--- src/rtl/address_arbiter.sv ---
`default_nettype none
// +----------------------------------------------------------------------------+
// | Module      : address_arbiter                                              |
// | Description : Registered request/acknowledge arbiter for the shared memory |
// |               address bus. Grants one channel at a time and holds one      |
// |               outstanding access until the memory signals mem_ready.       |
// |               Lowest index wins by default. Define ADDR_ARB_ROUND_ROBIN_EN |
// |               to get rotating-pointer round-robin arbitration instead.     |
// | Revision    : 1.0 - initial release                                        |
// +----------------------------------------------------------------------------+
module address_arbiter #(
  parameter int ADDR_WIDTH = 16,
  parameter int NUM_CH     = 2
) (
  input  logic                         clk_i,
  input  logic                         reset_i,
  input  logic [NUM_CH-1:0]            req_i,
  input  logic [NUM_CH*ADDR_WIDTH-1:0] addr_in_i,
  input  logic [NUM_CH-1:0]            we_in_i,
  input  logic                         mem_ready_i,
  output logic [ADDR_WIDTH-1:0]        address_bus_o,
  output logic                         mem_valid_o,
  output logic                         mem_we_o,
  output logic [NUM_CH-1:0]            grant_o,
  output logic [NUM_CH-1:0]            ack_o,
  output logic                         busy_o
);

  typedef enum logic [0:0] {
    S_IDLE = 1'b0,
    S_BUSY = 1'b1
  } state_t;

  state_t                  state_q, state_d;
  logic [ADDR_WIDTH-1:0]   addr_q, addr_d;
  logic                    we_q, we_d;
  logic                    valid_q, valid_d;
  logic [NUM_CH-1:0]       grant_q, grant_d;
  logic [NUM_CH-1:0]       ack_q, ack_d;

  // A channel being acked this cycle is masked so it can drop req in response.
  logic [NUM_CH-1:0]       w_eligible;
  logic [NUM_CH-1:0]       w_win_oh;
  logic                    w_found;
  logic [ADDR_WIDTH-1:0]   w_addr_sel;
  logic                    w_we_sel;

  assign w_eligible = req_i & ~ack_q;

`ifdef ADDR_ARB_ROUND_ROBIN_EN
  localparam int PTR_W = $clog2(NUM_CH);

  logic [PTR_W-1:0] ptr_q, ptr_d;
  logic [PTR_W-1:0] w_ptr_next;

  // Round-robin pick: first eligible channel at or after the pointer, wrapping.
  always_comb begin
    w_win_oh   = '0;
    w_found    = 1'b0;
    w_ptr_next = ptr_q;
    for (int i = 0; i < NUM_CH; i++) begin
      for (int k = 0; k < NUM_CH; k++) begin
        if (!w_found && w_eligible[k] && (k == ((int'(ptr_q) + i) % NUM_CH))) begin
          w_found    = 1'b1;
          w_win_oh[k] = 1'b1;
          w_ptr_next = PTR_W'((k + 1) % NUM_CH);
        end
      end
    end
  end

  // Pointer advances past the winner only when a grant is actually issued.
  always_comb begin
    ptr_d = ptr_q;
    if (state_q == S_IDLE && w_found) begin
      ptr_d = w_ptr_next;
    end
  end

  // Pointer register.
  always_ff @(posedge clk_i) begin
    if (reset_i) begin
      ptr_q <= '0;
    end else begin
      ptr_q <= ptr_d;
    end
  end
`else
  // Fixed priority pick: scanning downward lets the lowest eligible index win.
  always_comb begin
    w_win_oh = '0;
    for (int i = NUM_CH - 1; i >= 0; i--) begin
      if (w_eligible[i]) begin
        w_win_oh    = '0;
        w_win_oh[i] = 1'b1;
      end
    end
    w_found = |w_eligible;
  end
`endif

  // Steer the winning channel's address and write enable toward the registers.
  always_comb begin
    w_addr_sel = '0;
    w_we_sel   = 1'b0;
    for (int k = 0; k < NUM_CH; k++) begin
      if (w_win_oh[k]) begin
        w_addr_sel = addr_in_i[k*ADDR_WIDTH +: ADDR_WIDTH];
        w_we_sel   = we_in_i[k];
      end
    end
  end

  // Next-state logic: capture a winner in IDLE, hold everything until mem_ready.
  always_comb begin
    state_d = state_q;
    addr_d  = addr_q;
    we_d    = we_q;
    valid_d = valid_q;
    grant_d = grant_q;
    ack_d   = '0;
    case (state_q)
      S_IDLE: begin
        if (w_found) begin
          addr_d  = w_addr_sel;
          we_d    = w_we_sel;
          grant_d = w_win_oh;
          valid_d = 1'b1;
          state_d = S_BUSY;
        end
      end
      S_BUSY: begin
        if (mem_ready_i) begin
          ack_d   = grant_q;
          grant_d = '0;
          valid_d = 1'b0;
          state_d = S_IDLE;
        end
      end
      default: begin
        state_d = S_IDLE;
      end
    endcase
  end

  // State and output registers; reset drops any outstanding access without ack.
  always_ff @(posedge clk_i) begin
    if (reset_i) begin
      state_q <= S_IDLE;
      addr_q  <= '0;
      we_q    <= 1'b0;
      valid_q <= 1'b0;
      grant_q <= '0;
      ack_q   <= '0;
    end else begin
      state_q <= state_d;
      addr_q  <= addr_d;
      we_q    <= we_d;
      valid_q <= valid_d;
      grant_q <= grant_d;
      ack_q   <= ack_d;
    end
  end

  assign address_bus_o = addr_q;
  assign mem_valid_o   = valid_q;
  assign mem_we_o      = we_q;
  assign grant_o       = grant_q;
  assign ack_o         = ack_q;
  assign busy_o        = (state_q != S_IDLE);

endmodule
`default_nettype wire

--- config.mk ---
export PLATFORM = ihp-sg13g2
export DESIGN_NAME = address_arbiter
export DESIGN_NICKNAME = d
export VERILOG_FILES = /design/src/rtl/address_arbiter.sv
export SDC_FILE = /design/constraint.sdc
export NUM_CORES = 1
export LEC_CHECK = 0
export ABC_AREA = 1
export BUFFER_PORTS_ARGS = -buffer_cell sg13g2_buf_4
export CELL_PAD_IN_SITES_DETAIL_PLACEMENT = 1
export CELL_PAD_IN_SITES_GLOBAL_PLACEMENT = 1
export CORE_MARGIN = 20
export CORE_UTILIZATION = 38
export DETAILED_ROUTE_END_ITERATION = 7
export GPL_ROUTABILITY_DRIVEN = 0
export GPL_TIMING_DRIVEN = 0
export MAX_ROUTING_LAYER = Metal4
export PLACE_DENSITY_LB_ADDON = 0.1
export SETUP_SLACK_MARGIN = 0.02
export SYNTH_ARGS = -nofsm -noshare
export SYNTH_HDL_FRONTEND = slang
export SYNTH_SLANG_ARGS = --single-unit
--- constraint.sdc ---
create_clock -name clk_i -period 2.8 [get_ports clk_i]
set_clock_uncertainty 0.15 [all_clocks]
set_input_delay 0.28 -clock clk_i [delete_from_list [all_inputs] [get_ports clk_i]]
set_output_delay 0.28 -clock clk_i [all_outputs]
set_load 0.005 [all_outputs]
==> results.md, run 1 <==
- YS warnings: 1
- Leak: 0.123 µW
- Worst skew pair latency: roughly 0.19 ns
- Complex-gate fraction of the synthesized area: 15.6%
- Most common cell after layout, fill and taps aside: buf_4
- Setup bufs post-CTS: 0
- Peak supply drop: 1910 µV
- Clk pwr share: 18.4%
- NetSw: 148 µW
- Final hold viol count: 0
- Buffers & Inverters on Critical Path: 5
- RSZ-0062 raised after global routing: no
- Seq cells post-synth: 23
- Depth of the most critical reg-to-reg path: 10
- Die X: 116 µm
- Worst R2R Start: ack_o[0]
- Hold path startpoint: reset_i
- Initial Util: a little over 40%
- HP Class: primary input to flip-flop
- Delay-heaviest family, CP: buffers and inverters
- Syn avg cell area: between 10 and 15 µm²
- Area growth, synth to finish: 53.0%
- Layout cell share with drive strength beyond 1: 30.9%
- Core Region: 5450 µm²
- Pin slew with the least headroom to its limit: 0.193 ns
- DRC errors left: 0
- Largest net degree at the start of global routing: 9
- Number of global-route vias before repair: 1385
- Final WL: 6.15 mm
- Via density: 4.86
- Metal3 WL: between 2 and 2.5 mm
- Final number of setup-violating endpoints: 0
- FP Rows: 19
- Inserted Clock Buffers: 5
- Hold EP: grant_o[0]
- Cts repair resizes: 0
- Cell Area, Synth: between 2000 and 2500 µm²
- DR vias: 1243
- Max-Slew Margin vs Limit: 92.3%
- Setup TNS: 0 ns
- Critical Path, Cell by Cell: inv_2, nand2_2, inv_2, buf_1, buf_4, buf_1, nand2_1, o21ai_1, nor2_1, nor2_1
- Pins over their fanout limit: 0
- Initial drt markers: 63
- MaxCap Viol Count: 0
- Combinational share of power: ~18%
- TritonCTS clock tree: built
- Mux contribution to synthesized area: 0%
- Sequential area share after synthesis: slightly above 50%
- # diodes: 0
- Setup slack, reg-to-reg: 1.45 ns
- Root buffer cell: buf_4
- Clock-pin slew of the registers on the worst-case setup and hold paths: 0.05 ns
- CP endpoint kind: flip-flop
- Post-CTS Hold Fix Bufs: 0
- Status: completed
- Fin. max-slew vios: 0
- Tcrit/Tclk final: 48.4%
- Metal2 wire length: 3.57 mm
- Io pins: between 60 and 70
- Placed cell areas: ~3300 µm²
- I/O Buffers: 61
- Reg power frac: 63.6%
- Max Fclk: about 0.74 GHz
- Most frequent cells in the layout: buf_4, o21ai_1, nor2_1
- Die Ht: between 100 and 150 µm
- Gr usage total: 9.15%
- Max Buffers Root-to-Sink: 2
- XOR/XNOR share of the synthesized area: 0%
- Critical Path Max Stage Delay: 0.19 ns
- Pwr Density: 227 nW/µm²
- Worst endpoint data arrival time: between 1 and 1.5 ns
- H-Tree Depth: 2
- Crit path launch type: flip-flop
- CTS sink cnt: 23
- Switching portion of total power: between 10% and 20%
- # Taps: 0
- Main combinational cell family by area after synthesis: simple AND/OR/NAND/NOR gates
- Critical path type: flip-flop to flip-flop
- RR Endpoint: address_bus_o[7]
- Congestion Overflow GR: 0
- First-pass GRT wire length: 9.66 mm
- Critical path's slowest cell: dfrbpq_1
- Min cycle time layout: 1.35 ns
- Design area: 3390 µm²
- Layout Nets: 296
- Detailed Place HPWL: 5.36 mm
- DR WL/cell: 24.0 µm
- Highest routed metal layer: Metal4
- Simple-gate share of the synthesized area: 22.8%
- Antenna violations before repair: 0
- Metal4 Routed Length: between 100 and 150 µm
- Post-Synthesis Cells: 160
- WP data required: 2.73 ns
- Internal power: 620 µW
- First-pass iteration count of the detailed router: 4
- Routed Antenna Nets: 0
- Hold path depth: 2
- Synth cell types: 18
- Hold Slack: 0.0833 ns
- Critical-path maximum fanout: 8
- Die ar.: 13500 µm²
## power groups by stage
stage / clock, µW / combinational (µW) / sequential [µW]
5_1_grt: 158 / 154 / 491
3_3_place_gp: 0 / 130 / 493
2_1_floorplan: 0 / 54.9 / 492
6_report: 141 / 138 / 489
4_1_cts: 146 / 140 / 489
3_5_place_dp: 0 / 140 / 494
## worst max-delay path by stage
stage	slack, ns	to	cells after the start	start
floorplan	1.79	address_bus_o[2]	7	req_i[1]
global placement	1.60	address_bus_o[1]	8	req_i[1]
detailed placement	1.29	address_bus_o[8]	10	req_i[0]
CTS	1.42	address_bus_o[2]	10	ack_o[0]
global route	1.31	address_bus_o[8]	10	ack_o[0]
finish	1.45	address_bus_o[7]	10	ack_o[0]
## routing by layer
metal   track usage [%]  up-vias
Metal1                -      683
Metal2             18.1      548
Metal3             9.32       12
Metal4                0        0
Metal5                -        -
## layout make-up
cell class	count	area (µm²)
Clock buffer	5	72.6
Tie cell	23	167
Sequential cell	23	1130
Timing Repair Buffer	68	936
Multi-Input combinational cell	104	849
Buffer	6	78.0
Fill cell	403	2060
Inverter	26	152
Clock inverter	1	5.44
## metrics by stage
stage / power [µW] / util (%) / cells / worst slack [ns]
3_3_place_gp: 623 / 59.8 / 243 / 1.60
3_5_place_dp: 634 / 60.8 / 250 / 1.29
5_1_grt: 802 / 62.2 / 256 / 1.31
2_1_floorplan: 547 / - / 182 / 1.79
4_1_cts: 776 / 62.2 / 256 / 1.42
6_report: 768 / 62.2 / 256 / 1.45
## sequential cells by signal (all words and copies together), names as in the netlist
signal and cells:
address_bus_o 16, ack_o 2, grant_o 2, busy_o 1, mem_valid_o 1, mem_we_o 1
## cells by family (layout without fill, tap and decap cells)
logic type      Yosys count  count (layout)
flops                    23              23
simple gates             66              66
other cells               1              23
compound gates           38              38
buf+inv                  32             106
## synth_stat cells, drive strengths merged
master,count,area share (%)
inv,26,6.9
nor2,35,12
o21ai,34,14
dfrbpq,23,51
nand3,3,1.2
a21oi,4,1.6
nor3,2,0.82
nand2b,1,0.41
tiehi,1,0.33
buf,6,3.5
nand2,25,8.7
Note: power is estimated with default switching activity, not from simulation.
==> run 2, diff against run 1 <==
--- a/config.mk
+++ b/config.mk
@@ -10,7 +10,7 @@
 export CELL_PAD_IN_SITES_DETAIL_PLACEMENT = 1
 export CELL_PAD_IN_SITES_GLOBAL_PLACEMENT = 1
 export CORE_MARGIN = 20
-export CORE_UTILIZATION = 38
+export CORE_UTILIZATION = 32
 export DETAILED_ROUTE_END_ITERATION = 7
 export GPL_ROUTABILITY_DRIVEN = 0
 export GPL_TIMING_DRIVEN = 0
==> constraint.sdc (replaced) <==
create_clock -name clk_i -period 1.2 [get_ports clk_i]
set_clock_uncertainty 0.15 [all_clocks]
set_input_delay 0.12 -clock clk_i [delete_from_list [all_inputs] [get_ports clk_i]]
set_output_delay 0.12 -clock clk_i [all_outputs]
set_load 0.005 [all_outputs]
==> run 2 against run 1 <==
Against the previous run: wire length is 6.8% lower; register-to-register slack worse by 1.3 ns; fmax grew 24%; critical endpoint is now grant_o[0]; largest cell class is now buffers.
==> results.md, run 2 (same netlist as run 1, synthesis figures left out) <==
- Status: completed
- Layout Nets: 303
- Clock-pin slew of the registers on the worst-case setup and hold paths: roughly 0.040 ns
- CTS sink cnt: 23
- Most common cell after layout, fill and taps aside: buf_4
- Io pins: 62
- Critical-path maximum fanout: 8
- Die Ht: 123 µm
- Depth of the most critical reg-to-reg path: 8
- Inserted Clock Buffers: 5
- Metal4 usage in global routing: 0%
- # Taps: 0
- Area of the multi-input gates: 849 µm²
- DR WL/cell: between 20 and 25 µm
- Worst endpoint data arrival time: 1.00 ns
- Max Buffers Root-to-Sink: 2
- H-Tree Depth: 2
- Crit path launch type: flip-flop
- WP data required: 1.11 ns
- Largest net degree at the start of global routing: 9
- Hold path startpoint: req_i[1]
- Detailed Place HPWL: approximately 4.7 mm
- FP Rows: 21
- # diodes: 0
- Max reg flops: 16
- Fill count: 468
- Gr usage total: under 10%
- Die ar.: approximately 15000 µm²
- Final hold viol count: 0
- Initial drt markers: 39
- TritonCTS clock tree: built
- Number of global-route vias before repair: between 1000 and 1500
- Max Fclk: 0.919 GHz
- RSZ-0062 raised after global routing: yes
- DRC errors left: 0
- I/O Buffers: 61
- Setup slack, reg-to-reg: 0.11 ns
- Area growth, synth to finish: 59.0%
- MaxCap Viol Count: 0
- Core Region: 6550 µm²
- Hold path depth: 5
- Final setup margin: 0.112 ns
- RR Endpoint: grant_o[0]
- Non-filler cells, final: approximately 260
- Global routing usage on Metal2: 13.8%
- First-pass iteration count of the detailed router: 3
- Initial Util: 33.8%
- DR vias: 1181
- Die X: 123 µm
- Peak supply drop: 7310 µV
- Pin slew with the least headroom to its limit: 0.199 ns
- Max-Slew Margin vs Limit: 92.0%
- Fin. max-slew vios: 0
- Most frequent cells in the layout: buf_4, o21ai_1, nor2_1
- Min cycle time layout: around 1.1 ns
- Root buffer cell: buf_4
- Final WL: ~5.7 mm
- Pins over their fanout limit: 0
- Cell count after placement: 250
- Worst skew pair latency: 0.19 ns
- FF+latch area: 1130 µm²
- Tcrit/Tclk final: about nine tenths
- Gr busiest metal: Metal2
- Via density: approximately 4.5
- Setup slack at placement: -0.196 ns
- Leak: about 0.19 µW
- Hold EP: grant_o[1]
- Layout cell share with drive strength beyond 1: between 30% and 40%
- Final number of setup-violating endpoints: 0
- HP Class: primary input to flip-flop
- CP endpoint kind: flip-flop
- Setup TNS: 0 ns
- First-pass GRT wire length: roughly 9.2 mm
- Metal3 usage: under 10%
- Congestion Overflow GR: 0
- Routed Antenna Nets: 0
- Critical path type: flip-flop to flip-flop
- Antenna violations before repair: 0
- Worst R2R Start: ack_o[1]
- Pwr Density: 510 nW/µm²
==> run 2: cell types whose count changed in the layout (fill, tap and decap cells not counted), sizes merged <==
cell	before	now
buf	79	84
dlygate4sd3	0	2
==> run 2: layer usage <==
| metal | vias to the layer above | routed length, µm | part of all wire [%] |
|---|---|---|---|
| Metal4 | 0 | 18 | 0.31 |
| Metal1 | 700 | - | - |
| Metal5 | - | 0 | 0 |
| Metal2 | 477 | 3260 | 57 |
| Metal3 | 4 | 2460 | 43 |
==> run 2: worst max path at each step <==
stage	start	endpoint	depth (start not counted)
floorplan	ack_o[0]	address_bus_o[2]	7
finish	ack_o[1]	grant_o[0]	8
global placement	req_i[1]	address_bus_o[3]	8
global route	ack_o[0]	address_bus_o[6]	9
CTS	ack_o[0]	address_bus_o[6]	9
detailed placement	ack_o[0]	address_bus_o[4]	10
==> run 2: repair_timing <==
item / CTS / global route
setup endpoints to repair: 9 / 10
gates resized for setup: 7 / 8
pin swaps: 1 / 1
hold endpoints to repair: 6 / 0
setup buffers: 2 / 3
gates cloned: 0 / 0
hold buffers: 2 / 0
==> run 2: where the power goes <==
part           switching (µW)  internal (µW)
Clock                     161            156
Sequential               24.3           1110
Combinational             142            197
Total                     328           1470
==> run 2: cell type report <==
type,instances,area share [%]
Timing Repair Buffer,75,30.2
Clock buffer,5,2.06
Tie cell,23,4.74
Sequential cell,23,32.1
Inverter,26,4.43
Clock inverter,1,0.155
Multi-Input combinational cell,104,24.1
Buffer,6,2.22
==> run 2: stage by stage <==
| step | utilization, % | hold slack [ns] | total power (µW) | cell area, µm² |
|---|---|---|---|---|
| final | 53.7 | 0.0343 | 1800 | 3520 |
| after global routing | 53.7 | 0.0373 | 1890 | 3520 |
| after global placement | 49.7 | 0.126 | 1460 | 3260 |
| after floorplan | - | 0.0227 | 1280 | 2370 |
| after CTS | 52.8 | 0.0298 | 1810 | 3460 |
| after detailed placement | 50.5 | 0.127 | 1470 | 3310 |
==> run 2: worst max-delay path, cell delays in order, from the launching register on <==
cell	delay, ns
dfrbpq_1	0.21
inv_1	0.05
nand2_1	0.04
nand2_1	0.06
nand2_2	0.06
buf_2	0.11
buf_4	0.12
nand3_1	0.07
a21oi_1	0.08
